--- src/rtl/apb4_regfile_gen.sv ---
// APB4 register file: RW config registers, RO status registers, W1C interrupt
// status with enable mask, and a write-only command pulse register.
module apb4_regfile_gen #(
    parameter int unsigned ADDR_W = 12,
    parameter int unsigned DATA_W = 32,
    parameter int unsigned N_RW   = 4,
    parameter int unsigned N_RO   = 2,
    parameter int unsigned N_IRQ  = 8,
    parameter logic [N_RW*DATA_W-1:0] RW_RST = '0
) (
    input  logic                     clk,
    input  logic                     rst_b,
    input  logic [ADDR_W-1:0]        paddr,
    input  logic                     psel,
    input  logic                     penable,
    input  logic                     pwrite,
    input  logic [DATA_W-1:0]        pwdata,
    input  logic [DATA_W/8-1:0]      pstrb,
    output logic [DATA_W-1:0]        prdata,
    output logic                     pready,
    output logic                     pslverr,
    output logic [N_RW*DATA_W-1:0]   cfg_rw,
    input  logic [N_RO*DATA_W-1:0]   sts_ro,
    input  logic [N_IRQ-1:0]         irq_set,
    output logic                     irq,
    output logic [DATA_W-1:0]        cmd_pulse
);

    localparam int unsigned STRB_W = DATA_W / 8;
    localparam int unsigned PAGE_W = ADDR_W - 8;

    typedef enum logic {
        ST_IDLE,
        ST_ACCESS
    } state_t;

    state_t state_q, state_d;

    logic [DATA_W-1:0] rw_q [N_RW];
    logic [N_IRQ-1:0]  ist_q;
    logic [N_IRQ-1:0]  ien_q;
    logic              irq_q;
    logic [DATA_W-1:0] cmd_q;
    logic [DATA_W-1:0] rdata_q;
    logic              err_q;

    logic [PAGE_W-1:0] page;
    logic [5:0]        idx;
    logic              hit_rw, hit_ro, hit_sys, hit_ist, hit_ien, hit_cmd;
    logic              misalign, err_c;
    logic [DATA_W-1:0] rd_mux;
    logic [DATA_W-1:0] wmask, wdata_m;
    logic              cap, wr_en, ready_c;
    logic              wr_rw, wr_ist, wr_ien, wr_cmd;
    logic [N_IRQ-1:0]  ist_clr;

    // Address decode: 256-byte pages select RW / RO / system registers
    assign page     = paddr[ADDR_W-1:8];
    assign idx      = paddr[7:2];
    assign hit_rw   = (page == '0) && (7'(idx) < 7'(N_RW));
    assign hit_ro   = (page == PAGE_W'(1)) && (7'(idx) < 7'(N_RO));
    assign hit_sys  = (page == PAGE_W'(2));
    assign hit_ist  = hit_sys && (idx == 6'd0);
    assign hit_ien  = hit_sys && (idx == 6'd1);
    assign hit_cmd  = hit_sys && (idx == 6'd2);
    assign misalign = (DATA_W == 32) && (paddr[1:0] != 2'b00);
    assign err_c    = misalign || !(hit_rw || hit_ro || hit_ist || hit_ien || hit_cmd)
                      || (pwrite && hit_ro);

    always_comb begin
        rd_mux = '0;
        for (int i = 0; i < int'(N_RW); i++) begin
            if (hit_rw && (idx == 6'(i))) rd_mux = rw_q[i];
        end
        for (int j = 0; j < int'(N_RO); j++) begin
            if (hit_ro && (idx == 6'(j))) rd_mux = sts_ro[j*DATA_W +: DATA_W];
        end
        if (hit_ist) rd_mux = DATA_W'(ist_q);
        if (hit_ien) rd_mux = DATA_W'(ien_q);
    end

    always_comb begin
        wmask = '0;
        for (int b = 0; b < int'(STRB_W); b++) begin
            wmask[b*8 +: 8] = {8{pstrb[b]}};
        end
    end
    assign wdata_m = pwdata & wmask;

    // Transfer phase: first access cycle captures read data, second completes
    always_ff @(posedge clk or negedge rst_b) begin
        if (!rst_b) state_q <= ST_IDLE;
        else        state_q <= state_d;
    end

    always_comb begin
        state_d = state_q;
        cap     = 1'b0;
        wr_en   = 1'b0;
        ready_c = 1'b0;
        case (state_q)
            ST_IDLE: begin
                if (psel && penable) begin
                    state_d = ST_ACCESS;
                    cap     = 1'b1;
                end
            end
            ST_ACCESS: begin
                state_d = ST_IDLE;
                if (psel && penable) begin
                    ready_c = 1'b1;
                    wr_en   = pwrite && !err_q;
                end
            end
            default: state_d = ST_IDLE;
        endcase
    end

    assign pready  = ready_c;
    assign pslverr = ready_c && err_q;
    assign prdata  = ready_c ? rdata_q : '0;

    always_ff @(posedge clk or negedge rst_b) begin
        if (!rst_b) begin
            rdata_q <= '0;
            err_q   <= 1'b0;
        end else if (cap) begin
            err_q   <= err_c;
            rdata_q <= (err_c || pwrite) ? '0 : rd_mux;
        end
    end

    assign wr_rw   = wr_en && hit_rw;
    assign wr_ist  = wr_en && hit_ist;
    assign wr_ien  = wr_en && hit_ien;
    assign wr_cmd  = wr_en && hit_cmd;
    assign ist_clr = wr_ist ? wdata_m[N_IRQ-1:0] : '0;

    always_ff @(posedge clk or negedge rst_b) begin
        if (!rst_b) begin
            for (int i = 0; i < int'(N_RW); i++) rw_q[i] <= RW_RST[i*DATA_W +: DATA_W];
        end else begin
            for (int i = 0; i < int'(N_RW); i++) begin
                if (wr_rw && (idx == 6'(i))) rw_q[i] <= (rw_q[i] & ~wmask) | wdata_m;
            end
        end
    end

    // Hardware set takes priority over a software clear of the same bit
    always_ff @(posedge clk or negedge rst_b) begin
        if (!rst_b) begin
            ist_q <= '0;
            ien_q <= '0;
            irq_q <= 1'b0;
            cmd_q <= '0;
        end else begin
            ist_q <= (ist_q & ~ist_clr) | irq_set;
            if (wr_ien) ien_q <= (ien_q & ~wmask[N_IRQ-1:0]) | wdata_m[N_IRQ-1:0];
            irq_q <= |(ist_q & ien_q);
            cmd_q <= wr_cmd ? wdata_m : '0;
        end
    end

    assign irq       = irq_q;
    assign cmd_pulse = cmd_q;

    for (genvar i = 0; i < int'(N_RW); i++) begin : g_cfg
        assign cfg_rw[i*DATA_W +: DATA_W] = rw_q[i];
    end

endmodule

--- config.mk ---
export PLATFORM = ihp-sg13g2
export DESIGN_NAME = apb4_regfile_gen
export DESIGN_NICKNAME = d
export VERILOG_FILES = /design/src/rtl/apb4_regfile_gen.sv
export SDC_FILE = /design/constraint.sdc
export NUM_CORES = 1
export LEC_CHECK = 0
export ABC_AREA = 1
export BUFFER_PORTS_ARGS = -buffer_cell sg13g2_buf_2
export CAP_MARGIN = 10
export CORE_MARGIN = 35
export CORE_UTILIZATION = 30
export CTS_CLUSTER_SIZE = 4
export DETAILED_ROUTE_END_ITERATION = 8
export SYNTH_ARGS = -nofsm -noshare
export SYNTH_HDL_FRONTEND = slang
export SYNTH_SLANG_ARGS = --single-unit
--- constraint.sdc ---
create_clock -name clk -period 1.21 [get_ports clk]
set_input_delay 0.242 -clock clk [delete_from_list [all_inputs] [get_ports clk]]
set_output_delay 0.242 -clock clk [all_outputs]
set_load 0.02 [all_outputs]
==> metrics, run 1 <==
drt pass-1 iters 4; final setup margin -0.105 ns; routed wire length 67700 um; Slew headroom 88.2%; fin cells 1793; via count 10600; root buffer cell buf_8; post-route setup TNS -7.57 ns; Final Instance Area 27600 um2; CTS tree built; max-fanout violation count 0; Post-Syn Area per Cell 15.3 um2; grt ovf 0; Pleak 2.33 uW; vias in the first global route 10600; power per cell area 725 nW/um2; Synth Register Bits 211; H-tree levels 3; Mapped Nets 1342; initial drt markers 782; RD Place Congestion 0.568; fin. max-slew vios 0; post-synthesis xor/xnor area fraction 0%; hold slack 0.0751 ns; final hold violation count 0; Port Buffers 319; Final Cycle Share 109%; outcome finished with violations; number of nets still failing antenna checks after routing 0; die width 319 um; n_diodes 0; DRC Markers 0; Tmin final 1.32 ns; Fmax 760 MHz; Place WS -0.320 ns; largest net degree at the start of global routing 9; mux share of post-synthesis cell area 0%; Skew-Pair Late Insertion Delay 0.33 ns; Slew @ Worst Pin 0.296 ns; DR WL/cell 37.8 um; largest family of logic cells by synthesized area simple AND/OR/NAND/NOR gates; clk slew on worst S/H paths 0.02 ns; Final setup viols 140; I/O pins 320; DRT Metal2 WL 34400 um; placed cells 1707; sequential power share 47.1%; Max Cap Viol 0; GRT Total Usage 8.36%; fraction of layout cells with a size suffix above 1 35.4%; DIE AREA 102000 um2; Final HPWL DP 55800 um; cells after synthesis 1217; synthesized area 18700 um2; Int Pwr 16900 uW; RSZ-0062 raised after global routing yes; Hold-fix buffers, CTS 0; P_sw 3140 uW; Worst Hold Class in -> reg; Seq/Total Area, Yosys 55.4%; complex-gate fraction of the synthesized area 8.51%; CTS sink cnt 211; Area Growth Syn to Fin 47.6%; Yosys warning count 1; core area 61200 um2; Fillers 3667; Post-layout nets 1916; simple-gate share of the synthesized area 30.7%; Metal4 routed WL 3320 um; Clock Power Share 50.1%; Worst setup EP type primary output; WL Metal3 30000 um; startpoint type of the worst setup path register; # Taps 0; WS Path Type reg -> out; CP Data Required Time 0.97 ns; Via density 5.94; sw frac 15.7%; antenna violations before repair 0; Netlist cell types 22; top layer in use Metal5; first-pass GRT wire length 92800 um; row cnt 65; CTS buffer count 62; Initial Util 30.5%; failing checks setup timing; Comb pwr share 2.9%; clk buf depth 3; placed cell areas 23900 um2; final setup skew 0.00907 ns; Die Y 319 um; peak supply drop 13600 uV; critical-path maximum fanout 8; CP Data Arrival Time 1.07 ns
-- placed cells by master (no fill, tap or decap) --
master    count
nand2b_1      9
inv_1        45
nor3_2        1
buf_16       62
nor3_1        1
buf_8        92
or2_1         1
o21ai_1     144
buf_2       342
a21oi_1      22
inv_2         5
nand3_1     140
buf_4        40
a221oi_1      2
buf_1       106
nor2b_1      28
nand2_2      46
nor2b_2      30
dfrbpq_1    210
inv_4         1
nor2_2       14
a22oi_1       5
dfrbpq_2      1
nor2_1       76
nand2_1     370
-- critical path: stages, from the launching register on --
cell and delay, ns:
dfrbpq_2 0.18, inv_2 0.03, nor2_2 0.05, buf_2 0.09, inv_4 0.05, buf_16 0.08, buf_1 0.06, nor2b_1 0.05
buf_2 0.13
-- cells by family after synthesis --
| family | count (synthesis) |
|---|---|
| flip-flops | 211 |
| AO/OA/AOI/OAI | 173 |
| buffers and inverters | 117 |
| AND/OR/NAND/NOR | 716 |
-- metrics by stage --
step           total power, uW  util [%]
2_1_floorplan             9610         -
3_3_place_gp             10000      39.0
3_5_place_dp             10000      39.0
4_1_cts                  20000      44.2
5_1_grt                  20400      45.0
6_report                 20000      45.0
-- cells in the mapped netlist (all sizes together) --
cell type / instances / area [um2]
nand2: 416 / 3100
nand2b: 9 / 81.6
nand3: 140 / 1270
buf: 67 / 742
inv: 50 / 279
dfrbpq: 211 / 10300
a21oi: 22 / 200
or2: 1 / 9.07
nor2: 90 / 689
nor2b: 58 / 544
a22oi: 5 / 54.2
nor3: 2 / 25.4
o21ai: 144 / 1310
a221oi: 2 / 29.0
-- path summary, 6_finish.rpt --
path	end	start	cells past startpoint	slack, ns
max in group asynchronous	rdata_q[31]	rst_b	5	0.37
max	prdata[28]	state_q	8	-0.11
max reg2reg	cfg_rw[32]	state_q	12	-0.10
min reg2reg	rdata_q[8]	rdata_q[8]	2	0.29
min in group asynchronous	cfg_rw[88]	rst_b	2	0.32
min	ist_q[3]	irq_set[3]	2	0.08
-- cell type report --
cell class | count | area [um2] | share of cell area (%)
repair buffers | 577 | 6680 | 24.2
clock inverters | 1 | 5.44 | 0.0197
clock buffers | 65 | 2750 | 9.98
inverters | 50 | 287 | 1.04
multi-input cells | 889 | 7500 | 27.2
flip-flops and latches | 211 | 10300 | 37.5
-- power by group through the flow --
stage                     sequential (uW)  combinational [uW]  clock, uW
final                                9410                 570      10000
after global placement               9480                 538          0
after floorplan                      9490                 124          0
after CTS                            9410                 563      10000
after detailed placement             9480                 550          0
after global routing                 9410                 616      10400
-- repair_timing --
action | in CTS | in global routing
endpoints found under the setup margin | 105 | 205
cloned | 0 | 0
gates resized for setup | 52 | 77
setup buffers | 11 | 12
pin swaps | 2 | 6
-- per-layer routing --
layer / vias up / track usage, %
Metal4: 2 / 0.480
Metal2: 5006 / 20.2
Metal3: 357 / 13.5
Metal5: - / 0
Metal1: 5280 / -
-- registers in the layout, indices dropped and copies added (netlist names) --
register	count
ist_q	8
rdata_q	32
irq	1
err_q	1
ien_q	8
cfg_rw	128
state_q	1
cmd_pulse	32
Note: power is estimated with default switching activity, not from simulation.
==> run 2: changes to the inputs <==
--- a/config.mk
+++ b/config.mk
@@ -12,6 +12,7 @@
 export CORE_UTILIZATION = 30
 export CTS_CLUSTER_SIZE = 4
 export DETAILED_ROUTE_END_ITERATION = 8
+export REMOVE_ABC_BUFFERS = 1
 export SYNTH_ARGS = -nofsm -noshare
 export SYNTH_HDL_FRONTEND = slang
 export SYNTH_SLANG_ARGS = --single-unit
==> run 2 against run 1 <==
The run still ends with setup timing unresolved. Worst hold slack gained 0.0043 ns. Worst setup slack lost 0.055 ns. Combinational power grew 6.7%. Total power grew 0.45%. Sequential cell count is the same. Via count grew 0.33%. Register-to-register slack lost 0.06 ns. Die area is the same. Sequential power is essentially flat. Sequential share of layout area shrank 1.1 points. Final cell count grew 0.95%. Critical path type is now reg -> reg. Largest power group unchanged.
==> metrics, run 2 (synthesis gave the netlist of run 1 again) <==
Storage cell area 10300 um2; Max Cap Viol 0; drt pass-1 iters 4; Metal3 usage 13.6%; fraction of layout cells with a size suffix above 1 37.2%; Slew headroom 90.1%; DR WL/cell 37.3 um; startpoint type of the worst setup path register; row cnt 65; Worst path max stage delay 0.19 ns; # Taps 0; Largest register FFs 128; grt ovf 0; Skew-Pair Late Insertion Delay 0.33 ns; I/O pins 320; Tmin final 1.37 ns; Initial Util 30.5%; commonest non-fill, non-tap cell in the layout nand2_1; CTS buffer count 62; root buffer cell buf_8; failing checks setup timing; vias in the first global route 10600; first-pass GRT wire length 91900 um; Int Pwr 16900 uW; Metal4 usage 0.156%; Post-layout nets 1933; P_sw 3190 uW; max-fanout violation count 0; Post-Route Utilization 46.5%; Final setup viols 178; core area 61200 um2; most frequent cells in the layout 359 x nand2_1, 335 x buf_2, 210 x dfrbpq_1; worst path bufs/invs 5; Worst setup EP type register; clk buf depth 3; Final HPWL DP 54800 um; Final Cycle Share 113%; DIE AREA 102000 um2; multi-input logic area 7560 um2; clk slew on worst S/H paths 0.02 ns; Fmax 730 MHz; sequential power share 46.9%; Port Buffers 319; die width 319 um; critical-path maximum fanout 4; Worst Hold Class in -> reg; Clock Power Share 50.1%; H-tree levels 3; Worst path slowest cell dfrbpq_2; final setup margin -0.160 ns; Die Y 319 um; DRC Markers 0; peak supply drop 17300 uV; n_diodes 0; fin cells 1810; sw frac 15.9%; Top Usage Layer GRT Metal2; initial drt markers 621; Place WS -0.347 ns; final hold violation count 0; Via density 5.90; CP Cell Sequence inv_2, nor2_2, buf_1, nand3_1, inv_2, nand2_2, nor2b_2, buf_8, nand2_2, buf_8, o21ai_1; Metal2 GRT Util 19.7%; Comb pwr share 3.0%; RSZ-0062 raised after global routing yes; fin. max-slew vios 0; largest net degree at the start of global routing 9; placed cells 1715; Area Growth Syn to Fin 52.3%; routed wire length 67500 um; final setup skew 0.0114 ns; CTS sink cnt 211; power per cell area 706 nW/um2; GRT Total Usage 8.22%; CP Data Arrival Time 1.55 ns; CTS tree built; CP Data Required Time 1.39 ns; number of nets still failing antenna checks after routing 0; Pleak 2.30 uW; hold slack 0.0794 ns; WS Path Type reg -> reg; Slew @ Worst Pin 0.248 ns; via count 10700; Top delay family on crit path simple AND/OR/NAND/NOR gates; Fillers 3611; antenna violations before repair 0; RD Place Congestion 0.577; outcome finished with violations; Tot Pwr 20100 uW
==> run 2: final timing paths <==
path	from	end	slack (ns)	cells past startpoint
worst max-delay path	state_q	cfg_rw[97]	-0.16	11
worst min-delay path	irq_set[5]	ist_q[5]	0.08	2
worst max register to register	state_q	cfg_rw[97]	-0.16	11
worst min register to register	rdata_q[7]	rdata_q[7]	0.29	2
max in group asynchronous	rst_b	ien_q[3]	0.58	3
min in group asynchronous	rst_b	cfg_rw[3]	0.31	2
==> run 2: layout make-up <==
| cell class | count | area share, % |
|---|---|---|
| clock buffer | 65 | 9.68 |
| clock inverter | 1 | 0.0191 |
| inverter | 50 | 1.05 |
| multi-input combinational | 889 | 26.6 |
| sequential | 211 | 36.4 |
| timing repair buffer | 594 | 26.3 |
==> run 2: power by group through the flow <==
stage                     logic [uW]  registers (uW)  clock network, uW
final                            608            9410              10100
after global routing             648            9410              10400
after CTS                        585            9410              10100
after detailed placement         562            9480                  0
after global placement           554            9480                  0
after floorplan                 98.7            9490                  0
==> run 2: metal layers <==
metal,wire length (um),vias up
Metal2,35000,5079
Metal5,3,-
Metal4,2080,2
Metal1,-,5324
Metal3,30400,275
==> run 2: timing repair <==
action                     in CTS  in global routing
setup endpoints to repair      86                211
setup buffers                  10                 22
pin swaps                       2                 14
hold buffers                    0                  0
resized for setup              70                129
==> run 2: metrics by stage <==
step	cell area [um2]	setup TNS [ns]
after detailed placement	24000	-52.70
after CTS	27400	-11.12
after floorplan	17900	-100.88
final	28400	-15.99
after global placement	24000	-46.44
after global routing	28400	-30.83
==> run 3: changes to the inputs <==
--- a/config.mk
+++ b/config.mk
@@ -8,10 +8,11 @@
 export ABC_AREA = 1
 export BUFFER_PORTS_ARGS = -buffer_cell sg13g2_buf_2
 export CAP_MARGIN = 10
-export CORE_MARGIN = 35
 export CORE_UTILIZATION = 30
+export CTS_BUF_LIST = sg13g2_buf_4 sg13g2_buf_8 sg13g2_buf_16
 export CTS_CLUSTER_SIZE = 4
 export DETAILED_ROUTE_END_ITERATION = 8
+export MAX_ROUTING_LAYER = Metal4
 export REMOVE_ABC_BUFFERS = 1
 export SYNTH_ARGS = -nofsm -noshare
 export SYNTH_HDL_FRONTEND = slang
==> run 3 against run 2 <==
The run still ends with setup timing unresolved. Clock power about the same. Total power decreased by 0.48%. Final cell count decreased by 0.88%. Clock skew increased by 0.0014 ns. Worst hold slack improved by 0.014 ns. First-iteration DRC count increased by 9.3%. Largest power group unchanged. Highest routed layer is now Metal4.
==> metrics, run 3 (synthesis gave the netlist of run 1 again) <==
n_diodes 0; initial drt markers 679; Fmax 741 MHz; Final Cycle Share 112%; Largest register FFs 128; critical-path maximum fanout 8; startpoint type of the worst setup path register; I/O pins 320; Metal4 usage 0.0848%; Slew @ Worst Pin 0.236 ns; Hold-fix buffers, CTS 0; Skew-Pair Late Insertion Delay 0.33 ns; Post-layout nets 1917; routed wire length 60300 um; GRT Total Usage 13.1%; grt ovf 0; commonest non-fill, non-tap cell in the layout nand2_1; Worst Hold Class in -> reg; post-route setup TNS -10.25 ns; Worst path max stage delay 0.18 ns; DRC Markers 0; Worst path most repeated cell buf_2; drt pass-1 iters 4; H-tree levels 3; WS Path Type reg -> out; Via density 5.86; fin. max-slew vios 0; Fillers 3644; Worst setup EP type primary output; Metal2 GRT Util 23.3%; Tmin final 1.35 ns; Top delay family on crit path buffers and inverters; Final setup viols 161; peak supply drop 19300 uV; fraction of layout cells with a size suffix above 1 36.6%; final hold violation count 0; Port Buffers 319; final setup skew 0.0128 ns; CP Data Arrival Time 1.11 ns; Top Usage Layer GRT Metal2; Post-Route Utilization 45.3%; DR WL/cell 33.6 um; Slew headroom 90.6%; largest net degree at the start of global routing 9; CP Cell Sequence inv_2, nor2_2, buf_2, inv_4, buf_16, buf_1, nor2b_2, buf_2; Metal3 usage 15.3%; RSZ-0062 raised after global routing yes; worst path bufs/invs 6; root buffer cell buf_8; first-pass GRT wire length 85800 um; Max Cap Viol 0; hold slack 0.0936 ns; CTS sink cnt 211; Final HPWL DP 48300 um; row cnt 65; antenna violations before repair 0; DIE AREA 80900 um2; power per cell area 720 nW/um2; number of nets still failing antenna checks after routing 0; via count 10500; Area Growth Syn to Fin 48.6%; outcome finished with violations; # Taps 0; failing checks setup timing; cell depth of the worst setup path 8; RD Place Congestion 0.737; Initial Util 30.5%; final setup margin -0.139 ns; CTS tree built; FF-to-FF path depth 12; most frequent cells in the layout 363 x nand2_1, 354 x buf_2, 210 x dfrbpq_1; die width 284 um; CP Data Required Time 0.97 ns; CTS buffer count 62; core area 61200 um2; Pleak 2.32 uW; vias in the first global route 10800; clk slew on worst S/H paths 0.02 ns; Worst Hold Depth 2; max-fanout violation count 0; clk buf depth 3; Die Y 284 um; Worst path slowest cell dfrbpq_2
==> run 3: cell types whose count changed in the layout (fill, tap and decap cells not counted), sizes merged <==
cell	before	now
buf	659	643
==> run 3: worst paths after layout <==
path	start	endpoint	slack (ns)
max	state_q	prdata[30]	-0.14
min	irq_set[6]	ist_q[6]	0.09
max reg2reg	state_q	cfg_rw[38]	-0.12
min reg2reg	rdata_q[19]	rdata_q[19]	0.29
max in group asynchronous	rst_b	cfg_rw[100]	0.60
min in group asynchronous	rst_b	cfg_rw[122]	0.20
==> run 3: through the flow <==
| step | total power [uW] | std cells | instance area, um2 | setup WS, ns |
|---|---|---|---|---|
| after floorplan | 9580 | 1150 | 17900 | -1.20 |
| after detailed placement | 10000 | 1712 | 23700 | -0.347 |
| after CTS | 20000 | 1791 | 27200 | -0.145 |
| final | 20000 | 1794 | 27700 | -0.139 |
| after global placement | 10000 | 1712 | 23700 | -0.313 |
| after global routing | 20400 | 1794 | 27700 | -0.225 |
==> run 3: where the power goes <==
part           total [uW]  internal (uW)  switching (uW)
Combinational         563            237             326
Sequential           9410           9410           0.667
Clock               10000           7200            2810
Total               20000          16800            3130
==> run 3: what timing repair did <==
action,in CTS,in global routing
setup endpoints to repair,143,227
pin swaps,2,8
gates resized for setup,98,72
setup buffers,17,10
==> run 3: cell type report <==
class,instances,area (um2),share of cell area [%]
Sequential cell,211,10300,37.3
Clock inverter,1,5.44,0.0196
Timing Repair Buffer,578,6830,24.6
Clock buffer,65,2750,9.92
Multi-Input combinational cell,889,7530,27.1
Inverter,50,288,1.04
==> run 3: per-layer routing <==
metal | wire [um] | part of all wire, %
Metal2 | 31200 | 52
Metal3 | 27300 | 45
Metal4 | 1830 | 3.0
Metal5 | 0 | 0
